[src/rtl/debug_word_tx_pkg.sv]
// Shared definitions for the debug UART link (transmitter here, receiver in
// the debug unit): serializer state encodings, debug word width and the
// default line settings.
package debug_word_tx_pkg;

    localparam int DBG_WORD_W    = 32;
    localparam int DEF_CLK_FREQ  = 100_000_000;
    localparam int DEF_BAUD      = 9600;
    localparam int BITS_PER_BYTE = 8;

    typedef enum logic [1:0] {
        ST_IDLE  = 2'd0,
        ST_START = 2'd1,
        ST_DATA  = 2'd2,
        ST_STOP  = 2'd3
    } tx_state_e;

endpackage

[src/rtl/debug_word_tx_if.sv]
// Word-level handshake and line signals of the debug word transmitter.
//   in_word   : word to send (source -> transmitter)
//   in_valid  : source has a word
//   out_ready : transmitter can accept a word
//   tx        : serial line, idle high
//   busy      : word in progress
//   out_done  : one-cycle pulse when the final stop bit of a word completes
// master = debug-unit sequencer side, slave = transmitter side.
interface debug_word_tx_if #(
    parameter int NBYTES = 4
);
    logic [8*NBYTES-1:0] in_word;
    logic                in_valid;
    logic                out_ready;
    logic                tx;
    logic                busy;
    logic                out_done;

    modport master (
        output in_word, in_valid,
        input  out_ready, tx, busy, out_done
    );

    modport slave (
        input  in_word, in_valid,
        output out_ready, tx, busy, out_done
    );
endinterface

[src/rtl/debug_word_tx_uart_tx_byte.sv]
// 8N1 byte serializer with its own baud counter.
//   clk, rst : system clock, synchronous active-high reset
//   byte_i   : byte to send, taken when valid_i && ready_o
//   valid_i  : a byte is offered
//   ready_o  : idle, or in the last cycle of a stop bit (allows gapless bytes)
//   tx_o     : registered serial output, idle high
//   done_o   : high in the last cycle of the stop bit
module uart_tx_byte
    import debug_word_tx_pkg::*;
#(
    parameter int CLKS_PER_BIT = 16
) (
    input  logic       clk,
    input  logic       rst,
    input  logic [7:0] byte_i,
    input  logic       valid_i,
    output logic       ready_o,
    output logic       tx_o,
    output logic       done_o
);
    localparam int CNT_W = $clog2(CLKS_PER_BIT);
    localparam logic [CNT_W-1:0] CNT_LAST = CNT_W'(CLKS_PER_BIT - 1);

    tx_state_e        state_q, state_d;
    logic [CNT_W-1:0] cnt_q, cnt_d;
    logic [2:0]       bit_q, bit_d;
    logic [7:0]       data_q, data_d;
    logic             tx_q, tx_d;
    logic             bit_tick;

    assign bit_tick = (cnt_q == CNT_LAST);
    assign ready_o  = (state_q == ST_IDLE) || ((state_q == ST_STOP) && bit_tick);
    assign done_o   = (state_q == ST_STOP) && bit_tick;
    assign tx_o     = tx_q;

    always_comb begin
        state_d = state_q;
        cnt_d   = bit_tick ? '0 : cnt_q + 1'b1;
        bit_d   = bit_q;
        data_d  = data_q;
        tx_d    = 1'b1;
        case (state_q)
            ST_IDLE: begin
                cnt_d = '0;
                if (valid_i) begin
                    state_d = ST_START;
                    data_d  = byte_i;
                end
            end
            ST_START: begin
                tx_d = 1'b0;
                if (bit_tick) begin
                    state_d = ST_DATA;
                    cnt_d   = '0;
                    bit_d   = '0;
                end
            end
            ST_DATA: begin
                tx_d = data_q[bit_q];
                if (bit_tick) begin
                    cnt_d = '0;
                    bit_d = bit_q + 3'd1;   // wraps 7->0 on leaving DATA
                    if (bit_q == 3'd7) begin
                        state_d = ST_STOP;
                    end
                end
            end
            ST_STOP: begin
                if (bit_tick) begin
                    cnt_d = '0;
                    if (valid_i) begin
                        state_d = ST_START;
                        data_d  = byte_i;
                    end else begin
                        state_d = ST_IDLE;
                    end
                end
            end
            default: state_d = ST_IDLE;
        endcase
    end

    // tx is registered from the current state, so it trails the state by
    // one cycle: the start bit appears on the edge after the state enters START.
    always_ff @(posedge clk) begin
        if (rst) begin
            state_q <= ST_IDLE;
            cnt_q   <= '0;
            bit_q   <= '0;
            tx_q    <= 1'b1;
        end else begin
            state_q <= state_d;
            cnt_q   <= cnt_d;
            bit_q   <= bit_d;
            tx_q    <= tx_d;
        end
    end

    always_ff @(posedge clk) begin
        data_q <= data_d;
    end
endmodule

[src/rtl/debug_word_tx.sv]
// Debug word transmitter: takes a word over valid/ready and sends it as
// NBYTES UART 8N1 bytes, least-significant byte first, with no gap between
// the bytes of one word.
//   clk, rst : system clock, synchronous active-high reset
//   bus      : slave side of debug_word_tx_if (in_word, in_valid, out_ready,
//              tx, busy, out_done)
module debug_word_tx
    import debug_word_tx_pkg::*;
#(
    parameter int CLK_FREQ = DEF_CLK_FREQ,
    parameter int BAUD     = DEF_BAUD,
    parameter int NBYTES   = DBG_WORD_W / BITS_PER_BYTE
) (
    input  logic           clk,
    input  logic           rst,
    debug_word_tx_if.slave bus
);
    localparam int WORD_W       = 8 * NBYTES;
    localparam int CLKS_PER_BIT = CLK_FREQ / BAUD;
    localparam int IDX_W        = (NBYTES > 1) ? $clog2(NBYTES) : 1;
    localparam logic [IDX_W-1:0] IDX_LAST = IDX_W'(NBYTES - 1);

    logic              active_q, active_d;
    logic              out_done_q, out_done_d;
    logic [IDX_W-1:0]  byte_idx_q, byte_idx_d;
    logic [WORD_W-1:0] word_q, word_d;
    logic              last_byte, accept;
    logic              byte_valid, byte_ready, byte_done;
    logic [7:0]        byte_data;

    assign last_byte = (byte_idx_q == IDX_LAST);
    assign accept    = !active_q && bus.in_valid && byte_ready;

    // When idle the first byte goes straight from in_word; afterwards the
    // low byte of word_q is always the next byte, offered during the stop
    // bit so the serializer chains it without an idle cycle.
    assign byte_valid = active_q ? !last_byte : bus.in_valid;
    assign byte_data  = active_q ? word_q[7:0] : bus.in_word[7:0];

    always_comb begin
        active_d   = active_q;
        byte_idx_d = byte_idx_q;
        word_d     = word_q;
        out_done_d = 1'b0;
        if (accept) begin
            active_d   = 1'b1;
            byte_idx_d = '0;
            word_d     = bus.in_word >> 8;
        end else if (active_q && byte_done) begin
            if (last_byte) begin
                active_d   = 1'b0;
                out_done_d = 1'b1;
            end else begin
                byte_idx_d = byte_idx_q + 1'b1;
                word_d     = word_q >> 8;
            end
        end
    end

    always_ff @(posedge clk) begin
        if (rst) begin
            active_q   <= 1'b0;
            byte_idx_q <= '0;
            out_done_q <= 1'b0;
        end else begin
            active_q   <= active_d;
            byte_idx_q <= byte_idx_d;
            out_done_q <= out_done_d;
        end
    end

    always_ff @(posedge clk) begin
        word_q <= word_d;
    end

    uart_tx_byte #(
        .CLKS_PER_BIT(CLKS_PER_BIT)
    ) u_byte (
        .clk    (clk),
        .rst    (rst),
        .byte_i (byte_data),
        .valid_i(byte_valid),
        .ready_o(byte_ready),
        .tx_o   (bus.tx),
        .done_o (byte_done)
    );

    assign bus.out_ready = !active_q;
    assign bus.busy      = active_q;
    assign bus.out_done  = out_done_q;
endmodule
[src/flat_wrapper.sv]
// flat-port wrapper written by rule: the top's interface ports become plain ports
module debug_word_tx_flat import debug_word_tx_pkg::*;
#(
    parameter int CLK_FREQ = DEF_CLK_FREQ,
    parameter int BAUD     = DEF_BAUD,
    parameter int NBYTES   = DBG_WORD_W / BITS_PER_BYTE
)
  (clk, rst, bus_in_word, bus_in_valid, bus_out_ready, bus_tx, bus_busy, bus_out_done);
  debug_word_tx_if #(.NBYTES(NBYTES)) bus_i ();
  input  logic clk;
  input  logic rst;
  input wire logic [$bits(bus_i.in_word)-1:0] bus_in_word;
  input wire logic [$bits(bus_i.in_valid)-1:0] bus_in_valid;
  output wire logic [$bits(bus_i.out_ready)-1:0] bus_out_ready;
  output wire logic [$bits(bus_i.tx)-1:0] bus_tx;
  output wire logic [$bits(bus_i.busy)-1:0] bus_busy;
  output wire logic [$bits(bus_i.out_done)-1:0] bus_out_done;
  assign bus_i.in_word = bus_in_word;
  assign bus_i.in_valid = bus_in_valid;
  assign bus_out_ready = bus_i.out_ready;
  assign bus_tx = bus_i.tx;
  assign bus_busy = bus_i.busy;
  assign bus_out_done = bus_i.out_done;
  debug_word_tx #(.CLK_FREQ(CLK_FREQ), .BAUD(BAUD), .NBYTES(NBYTES)) u_core (.clk(clk), .rst(rst), .bus(bus_i));
endmodule
[config.mk]
export PLATFORM = asap7
export DESIGN_NAME = debug_word_tx_flat
export DESIGN_NICKNAME = d
export VERILOG_FILES = /design/src/rtl/debug_word_tx_pkg.sv /design/src/rtl/debug_word_tx_if.sv /design/src/rtl/debug_word_tx_uart_tx_byte.sv /design/src/rtl/debug_word_tx.sv /design/src/flat_wrapper.sv
export SDC_FILE = /design/constraint.sdc
export NUM_CORES = 1
export LEC_CHECK = 0
export ABC_AREA = 1
export CORE_MARGIN = 1
export CORE_UTILIZATION = 40
export CORNER = BC
export CTS_BUF_LIST = BUFx4_ASAP7_75t_R
export DETAILED_ROUTE_END_ITERATION = 12
export DONT_BUFFER_PORTS = 1
export PLACE_DENSITY = 0.67
export SYNTH_ARGS = -nofsm -noshare
export SYNTH_HDL_FRONTEND = slang
export SYNTH_SLANG_ARGS = --single-unit
[constraint.sdc]
# times in ps, capacitances in fF
create_clock -name clk -period 400 [get_ports clk]
set_input_delay 20 -clock clk [delete_from_list [all_inputs] [get_ports clk]]
set_output_delay 20 -clock clk [all_outputs]
set_load 5 [all_outputs]
==> results of run 1 <==
registers in the layout, indices dropped and copies added (netlist names):
register / cells
u_core.bus.busy: 1
u_core.byte_idx_q: 2
u_core.word_q: 24
u_core.u_byte.data_q: 8
u_core.bus.out_done: 1
u_core.u_byte.cnt_q: 14
u_core.u_byte.state_q: 2
u_core.u_byte.tx_o: 1
u_core.u_byte.bit_q: 3
stage by stage:
step | cell area (um^2) | util (%)
after floorplan | 47.4 | -
after CTS | 53.7 | 45.8
after global routing | 53.7 | 45.8
after global placement | 48.8 | 41.7
after detailed placement | 48.8 | 41.7
final | 53.7 | 45.8
area by class of cell:
class                      count  share of cell area, %
clock buffer                   5                  0.950
clock inverter                 3                  0.516
inverter                      54                   4.40
multi-input combinational    261                   51.1
sequential                    56                   30.4
tap                           80                   4.34
timing repair buffer          60                   8.25
power by group:
| part | internal [mW] | switching [mW] |
|---|---|---|
| logic | 0.124 | 0.170 |
| registers | 0.318 | 0.0397 |
| clock network | 0.0361 | 0.0747 |
| total | 0.478 | 0.284 |
timing repair:
item,4_1_cts,5_1_grt
endpoints found under the hold margin,40,0
setup buffers,0,0
hold buffers,56,0
kinds of logic after synthesis:
group	Yosys count	share of synthesized area, %
flip-flops	56	34.5
AND/OR/NAND/NOR	163	35.5
XOR/XNOR	3	1.02
buffers and inverters	69	7.54
AO/OA/AOI/OAI	95	21.4
worst max path at each step:
stage                     slack, ps  cells after the start                       to
after floorplan                 174                      8  u_core.u_byte.data_q[6]
after global placement          124                      9     u_core.byte_idx_q[0]
after detailed placement        121                      9     u_core.byte_idx_q[1]
after CTS                       107                     11        u_core.word_q[11]
after global routing             91                     11        u_core.word_q[11]
final                           102                     11        u_core.word_q[11]
tightest hold or removal path, cell delays in order:
cell     delay, ps
BUFx2           10
INVx1            6
NOR3x1           9
NOR2x1           8
OAI21x1          7
layer usage:
metal | global-route usage (%) | wire length (um) | part of all wire, % | vias up
M7 | 0 | 0 | 0 | -
M6 | 0 | 0 | 0 | 0
M5 | 2.05 | 27 | 3.5 | 0
M4 | 2.18 | 61 | 7.9 | 22
M3 | 11.7 | 355 | 46 | 98
M2 | 13.8 | 325 | 42 | 1598
M1 | - | - | - | 1343
cells in the final DEF, fill, tap and decap left out:
cell,synthesis,final
DFFHQNx1,56,56
NOR2x2,5,5
BUFx2,11,56
NOR2x1,68,68
AND3x1,16,16
INVx5,0,2
AND2x2,9,9
INVx3,0,1
NAND2x2,1,1
AOI21x1,31,31
AO32x1,1,1
OAI21x1,26,26
NAND2x1,31,31
AOI211x1,1,1
BUFx4,0,5
NOR3x1,14,14
XOR2x2,3,3
BUFx3,3,4
OA21x2,2,2
NAND3x1,16,16
INVx1,54,54
AO21x1,32,32
AO21x2,2,2
AND4x1,3,3
==> impl_metrics.toml, run 1 <==
[placement]
dp_slack_ps = 121
io_buffers = 0
dp_hpwl_um = 564
placed_cells = 455
place_congestion = 0.559

[hold_path]
hold_depth = 5
hold_end = "u_core.word_q[15]"
hold_start = "bus_in_word[23]"
hold_path_class = "in2reg"

[status]
status = "completed"

[route]
ant_nets = 0
routed_wl_um = 769
vias_per_cell = 5.90
wl_per_cell_um = 1.48
drt_iter0_drc = 43
drt_pass1_iterations = 3
drc = 0
route.vias.total = 3061

[timing]
slew_violations = 0
final_critical_path_setup_slack_ps = 102
whs_ps = 1.15
fin_worst_skew_ps = 3.42
min_period_over_period_pct = 74.4
fmax_mhz = 3360
relSlewSlack_pct = 40.7
worstMarginPinSlew_ps = 190
setup-tns-final_ps = 0
finalSetupViolCount = 0
hold_viol_final = 0
rsz0062_at_grt = "no"
period_needed_ps = 298

[setup_path]
reg2reg_depth = 11
cpPeakStageDelay_ps = 73
rrSetupSlack_ps = 102
reg2reg_to = "u_core.word_q[11]"
critPathRequiredTime_ps = 438
cp_top_family = "simple AND/OR/NAND/NOR gates"
r2r-start = "u_core.u_byte.cnt_q[13]"
critPathKind = "reg2reg"
start_kind = "flop"
worst-path-buf-inv = 4
path_common_cell = "NAND2x1"
cp-end-kind = "flop"
cp-startpoint = "u_core.u_byte.cnt_q[13]"
cp_max_fo = 23
arrival_ps = 336
cpMaxStageDelayCell = "NAND2x1"
path_cells = "INVx1 > NAND2x1 > NOR2x1 > NAND2x1 > OAI21x1 > BUFx3 > NAND2x1 > NOR2x1 > BUFx2 > OAI21x1 > BUFx2"

[power]
leakagePower_nw = 28.8
power_mw = 0.762
power.density_nw_per_um2 = 14200
peakVddDrop_uv = 4070

[cts]
tritoncts = "built"
cts_num_sinks = 56
cts_buffer_depth = 2
root_buffer = "BUFx4"
cts_max_level = 2
path_clk_slew_ps = 24
clk_latency_ps = 46
cts_buffers = 5
post_cts_resized = 0

[grt]
grt_pass1_wl_um = 1330
grt_max_degree = 25
grt_pass1_vias = 3004
grtUsageTotal_pct = 6.08
grt-ovfl-total = 0

[synth]
avgSynthCellArea_um2 = 0.123
synth_nets = 421
yosysTopAreaCellShare_pct = 34.5
syn_inst = 386
ys_async_sr_fraction_pct = 0
yosysSeqAreaShare_pct = 34.5
synth_top_area_cell = "DFFHQNx1"
yosysMostFrequentCell = "NOR2x1"
ys_top_cells_by_area = "DFFHQNx1 34%, NOR2x1 13%, AOI21x1 7.6%"
netlist_top_cells_count = "68 x NOR2x1, 56 x DFFHQNx1, 54 x INVx1, 32 x AO21x1"
ys.flop_type = "DFFHQNx1"
yosys_register_bits = 56
synth_warnings = 1
ys_types = 22
syn-cell-area_um2 = 47.4

[final_layout]
fin_cells = 519
layout-drive-gt1-share_pct = 20.5
antenna-diode-count = 0
seq_area_um2 = 16.3
fillers = 582
multi_input_area_um2 = 27.5
syn_to_final_growth_pct = 13.4
nets = 473

[floorplanning]
io_pins = 39
initial_utilization_pct = 40.4
die_h_um = 12.9
dieArea_um2 = 166
fp-row-count = 40
core_area_um2 = 117
die_x_um = 12.9

[job]
maxCapViolCount = 0
(Power assumes the default switching activity.)
==> run 2: changes to the inputs <==
clock period = 277 ps   (was 400 ps; I/O delays follow)
==> run 2 against run 1 <==
Against the previous run: final area rose by 3.7%; via count rose by 3.8%; register-to-register slack got worse by 57 ps; worst setup slack got worse by 57 ps; final cell count rose by 5.0%; die area did not move; clock power rose by 46%; wire length rose by 2.9%; clock skew fell by 0.22 ps.
==> impl_metrics.toml, run 2 (synthesis gave the netlist of run 1 again) <==
[final_layout]
reg_top3 = "u_core.word_q (24), u_core.u_byte.cnt_q (14), u_core.u_byte.data_q (8)"
syn_to_final_growth_pct = 17.5
nets = 499
multi_input_area_um2 = 27.5
layout-drive-gt1-share_pct = 24.9
final_util_pct = 47.5
largest_register_ffs = 24
fillers = 609
mostFrequentLayoutCells = "78 x BUFx2, 68 x NOR2x1, 56 x DFFHQNx1"
top_register = "u_core.word_q"
mostFrequentLayoutCell = "BUFx2"
design_area_um2 = 55.7
antenna-diode-count = 0
seq_area_um2 = 16.3

[setup_path]
reg2reg_depth = 8
cp_max_fo = 16
r2r-start = "u_core.u_byte.state_q[1]"
cp-startpoint = "u_core.u_byte.state_q[1]"
rrSetupSlack_ps = 45
start_kind = "flop"
critPathRequiredTime_ps = 316
critPathKind = "reg2reg"
cp-end-kind = "flop"
reg2reg_to = "u_core.word_q[17]"
arrival_ps = 271

[route]
routed_wl_um = 791
drt_iter0_drc = 90
ant_nets = 0
drt_pass1_iterations = 4
vias_per_cell = 5.83
route.vias.total = 3176
wl_per_cell_um = 1.45
drc = 0

[timing]
fin_worst_skew_ps = 3.20
hold_viol_final = 0
fmax_mhz = 4310
finalSetupViolCount = 0
relSlewSlack_pct = 78.2
period_needed_ps = 232
min_period_over_period_pct = 83.7
slew_violations = 0
worstMarginPinSlew_ps = 69.9
setup-tns-final_ps = 0
rsz0062_at_grt = "no"

[grt]
grt_pass1_vias = 3184
grt-ovfl-total = 0
grt_max_degree = 24
grtUsageTotal_pct = 6.19
grt_pass1_wl_um = 1360

[floorplanning]
io_pins = 39
initial_utilization_pct = 40.4
die_x_um = 12.9
core_area_um2 = 117
fp-row-count = 40
die_h_um = 12.9
dieArea_um2 = 166

[placement]
io_buffers = 0
placed_area_um2 = 49.2
dp_hpwl_um = 559
place_congestion = 0.556

[cts]
cts_setup_buffers = 0
cts_num_sinks = 56
cts_buffers = 5
cts_buffer_depth = 2
post_cts_resized = 0
clk_latency_ps = 45
path_clk_slew_ps = 24
root_buffer = "BUFx4"
cts_max_level = 2
tritoncts = "built"

[hold_path]
hold_end = "u_core.word_q[19]"
hold_start = "bus_in_word[27]"
hold_path_class = "in2reg"
hold_depth = 4

[power]
leakagePower_nw = 30.2
power.density_nw_per_um2 = 20200
peakVddDrop_uv = 5430

[status]
status = "completed"

[job]
maxCapViolCount = 0
-- run 2: repair_timing --
| action | in CTS | in global routing |
|---|---|---|
| setup endpoints to repair | 0 | 0 |
| hold buffers | 78 | 0 |
| hold endpoints to repair | 42 | 0 |
-- run 2: worst max path at each step --
stage               slack [ps]  cells past startpoint                 endpoint
floorplan                   51                      8  u_core.u_byte.data_q[6]
global placement            55                      7        u_core.word_q[19]
detailed placement          54                      7        u_core.word_q[19]
CTS                         44                      8        u_core.word_q[17]
global route                31                      8        u_core.word_q[17]
finish                      45                      8        u_core.word_q[17]
-- run 2: through the flow --
step	cells	hold slack, ps	setup slack (ps)	power [mW]
floorplan	386	17.5	51.3	0.897
global placement	459	9.69	55.2	0.921
detailed placement	459	9.64	54.2	0.924
CTS	545	0.351	43.6	1.13
global route	545	0.436	31.1	1.17
finish	545	0.168	45.2	1.13
-- run 2: critical path, stage by stage, from the launching register on --
cell	delay (ps)
DFFHQNx1	51
NOR2x1	22
NAND2x1	19
NOR2x1	19
NAND3x1	20
NOR2x1	23
NOR2x2	39
AO21x1	18
BUFx2	13
-- run 2: report_power, final --
part	total (mW)	internal, mW	switching, mW
Clock	0.162	0.0580	0.104
Combinational	0.447	0.196	0.251
Sequential	0.516	0.459	0.0568
-- run 2: metal layers --
metal  wire length [um]  GRT usage [%]
M6                    0              0
M7                    0              0
M3                  392           13.0
M2                  316           12.9
M5                   24           1.82
M4                   57           2.30
-- run 2: final cells by class --
type | instances | share of cell area [%]
Clock buffer | 6 | 1.10
Inverter | 54 | 4.24
Clock inverter | 2 | 0.340
Sequential cell | 56 | 29.3
Timing Repair Buffer | 86 | 11.5
Tap cell | 80 | 4.19
Multi-Input combinational cell | 261 | 49.3
==> run 3: changes to the inputs <==
PLACE_DENSITY = 0.69   (was 0.67)
clock period = 210 ps   (was 277 ps; I/O delays follow)
==> run 3 against run 2 <==
Against the previous run: via count grew 5.5%; register-to-register slack got worse by 40 ps; utilization rose by 2.3 points; final area increased by 4.8%; critical endpoint unchanged; critical path depth up 1; non-clock buffer count up 27.
==> impl_metrics.toml, run 3 (synthesis gave the netlist of run 1 again) <==
[route]
ant_nets = 0
wl_m4_um = 67
route.vias.total = 3350
vias_per_cell = 5.86
drt_iter0_drc = 68
top_layer_used = "M5"
routed_wl_um = 837
drt_pass1_iterations = 4
wl_per_cell_um = 1.46
wl_m2_um = 337
drc = 0
dr_wl_m3_um = 403

[placement]
placed_cells = 472
io_buffers = 0
dp_hpwl_um = 597
place_congestion = 0.565
placed_area_um2 = 50.7

[final_layout]
top_register = "u_core.word_q"
fin_cells = 572
antenna-diode-count = 0
final_util_pct = 49.8
mostFrequentLayoutCell = "BUFx2"
largest_register_ffs = 24
mostFrequentLayoutCells = "83 x BUFx2, 68 x NOR2x1, 53 x INVx1"
nets = 526
syn_to_final_growth_pct = 23.1
design_area_um2 = 58.3
layout-drive-gt1-share_pct = 30.1
reg_top3 = "u_core.word_q (24), u_core.u_byte.cnt_q (14), u_core.u_byte.data_q (8)"

[timing]
hold_viol_final = 0
fmax_mhz = 4880
fin_worst_skew_ps = 3.28
worstMarginPinSlew_ps = 60.9
rsz0062_at_grt = "no"
setup-tns-final_ps = 0
relSlewSlack_pct = 81.0
finalSetupViolCount = 0
period_needed_ps = 205
slew_violations = 0
min_period_over_period_pct = 97.5

[setup_path]
cp-startpoint = "u_core.u_byte.cnt_q[3]"
worst-path-buf-inv = 3
critPathKind = "reg2reg"
reg2reg_to = "u_core.word_q[17]"
reg2reg_depth = 9
path_common_cell = "BUFx2"
cpMaxStageDelayCell = "DFFHQNx1"
critPathRequiredTime_ps = 249
rrSetupSlack_ps = 5
path_cells = "NOR2x1 > AND2x2 > NAND2x1 > OAI21x1 > BUFx6f > AND3x1 > BUFx2 > AO21x1 > BUFx2"
r2r-start = "u_core.u_byte.cnt_q[3]"
cp.depth = 9
cp_max_fo = 22
cp-end-kind = "flop"
start_kind = "flop"
cpPeakStageDelay_ps = 47
endpoint = "u_core.word_q[17]"
cp_top_family = "simple AND/OR/NAND/NOR gates"
arrival_ps = 244

[cts]
path_clk_slew_ps = 22
tritoncts = "built"
root_buffer = "BUFx4"
cts_num_sinks = 56
clk_latency_ps = 46
cts_buffer_depth = 2
cts_buffers = 5
cts_max_level = 2

[grt]
grt_pass1_vias = 3257
grt_max_degree = 24
grtUsageTotal_pct = 6.47
grt-ovfl-total = 0
grt_pass1_wl_um = 1410

[floorplanning]
initial_utilization_pct = 40.4
die_x_um = 12.9
die_h_um = 12.9
core_area_um2 = 117
dieArea_um2 = 166
io_pins = 39
fp-row-count = 40

[power]
power.density_nw_per_um2 = 25500
leakagePower_nw = 33.9
power_mw = 1.49
peakVddDrop_uv = 7330

[status]
status = "completed"

[job]
maxCapViolCount = 0

[hold_path]
hold_path_class = "in2reg"
## run 3: cell count changes in the layout (fill, tap and decap cells not counted)
cell,before,now
BUFx3,8,24
BUFx6f,0,6
BUFx2,78,83
DFFHQNx1,56,52
DFFHQNx2,0,4
INVx2,0,2
BUFx4,6,5
INVx1,54,53
INVx5,0,1
INVx6,1,0
## run 3: metrics by stage
step / setup WS, ps / hold WS, ps
after floorplan: -9.06 / 14.2
after global placement: 12.9 / 6.49
after CTS: 3.00 / 0.0469
final: 5.17 / 1.38
after detailed placement: 9.94 / 6.54
after global routing: 0.145 / 0.0316
## run 3: final cells by class
| cell class | count | area (um^2) |
|---|---|---|
| multi-input combinational | 261 | 27.5 |
| timing repair buffer | 113 | 9.03 |
| inverter | 54 | 2.38 |
| clock inverter | 3 | 0.233 |
| fill | 593 | 58.9 |
| tap | 80 | 2.33 |
| sequential | 56 | 16.4 |
| clock buffer | 5 | 0.510 |
## run 3: report_power, final
part,switching (mW),internal (mW)
logic,0.337,0.270
registers,0.0744,0.606
clock network,0.134,0.0661
## run 3: worst min-delay path by stage
stage,depth (start not counted),startpoint,end
after global routing,4,bus_in_word[3],u_core.u_byte.data_q[3]
final,4,bus_in_word[3],u_core.u_byte.data_q[3]
after global placement,1,rst,u_core.bus.busy
after detailed placement,1,rst,u_core.u_byte.state_q[0]
after CTS,4,bus_in_word[1],u_core.u_byte.data_q[1]
after floorplan,2,bus_in_word[19],u_core.word_q[11]
## run 3: metal layers
layer	GRT usage, %	vias up
M7	0	-
M6	0	0
M5	2.27	0
M4	2.42	27
M3	12.6	135
M2	14.4	1740
M1	-	1448
## run 3: timing repair
action / 4_1_cts / 5_1_grt
setup buffers: 0 / 9
endpoints found under the setup margin: 0 / 3
resized for setup: 0 / 2
hold endpoints to repair: 43 / 1
hold buffers: 82 / 1
## run 3: tightest hold or removal path, stage by stage
cell    delay (ps)
BUFx2           11
AO21x1          13
BUFx2           12
AO21x1          13
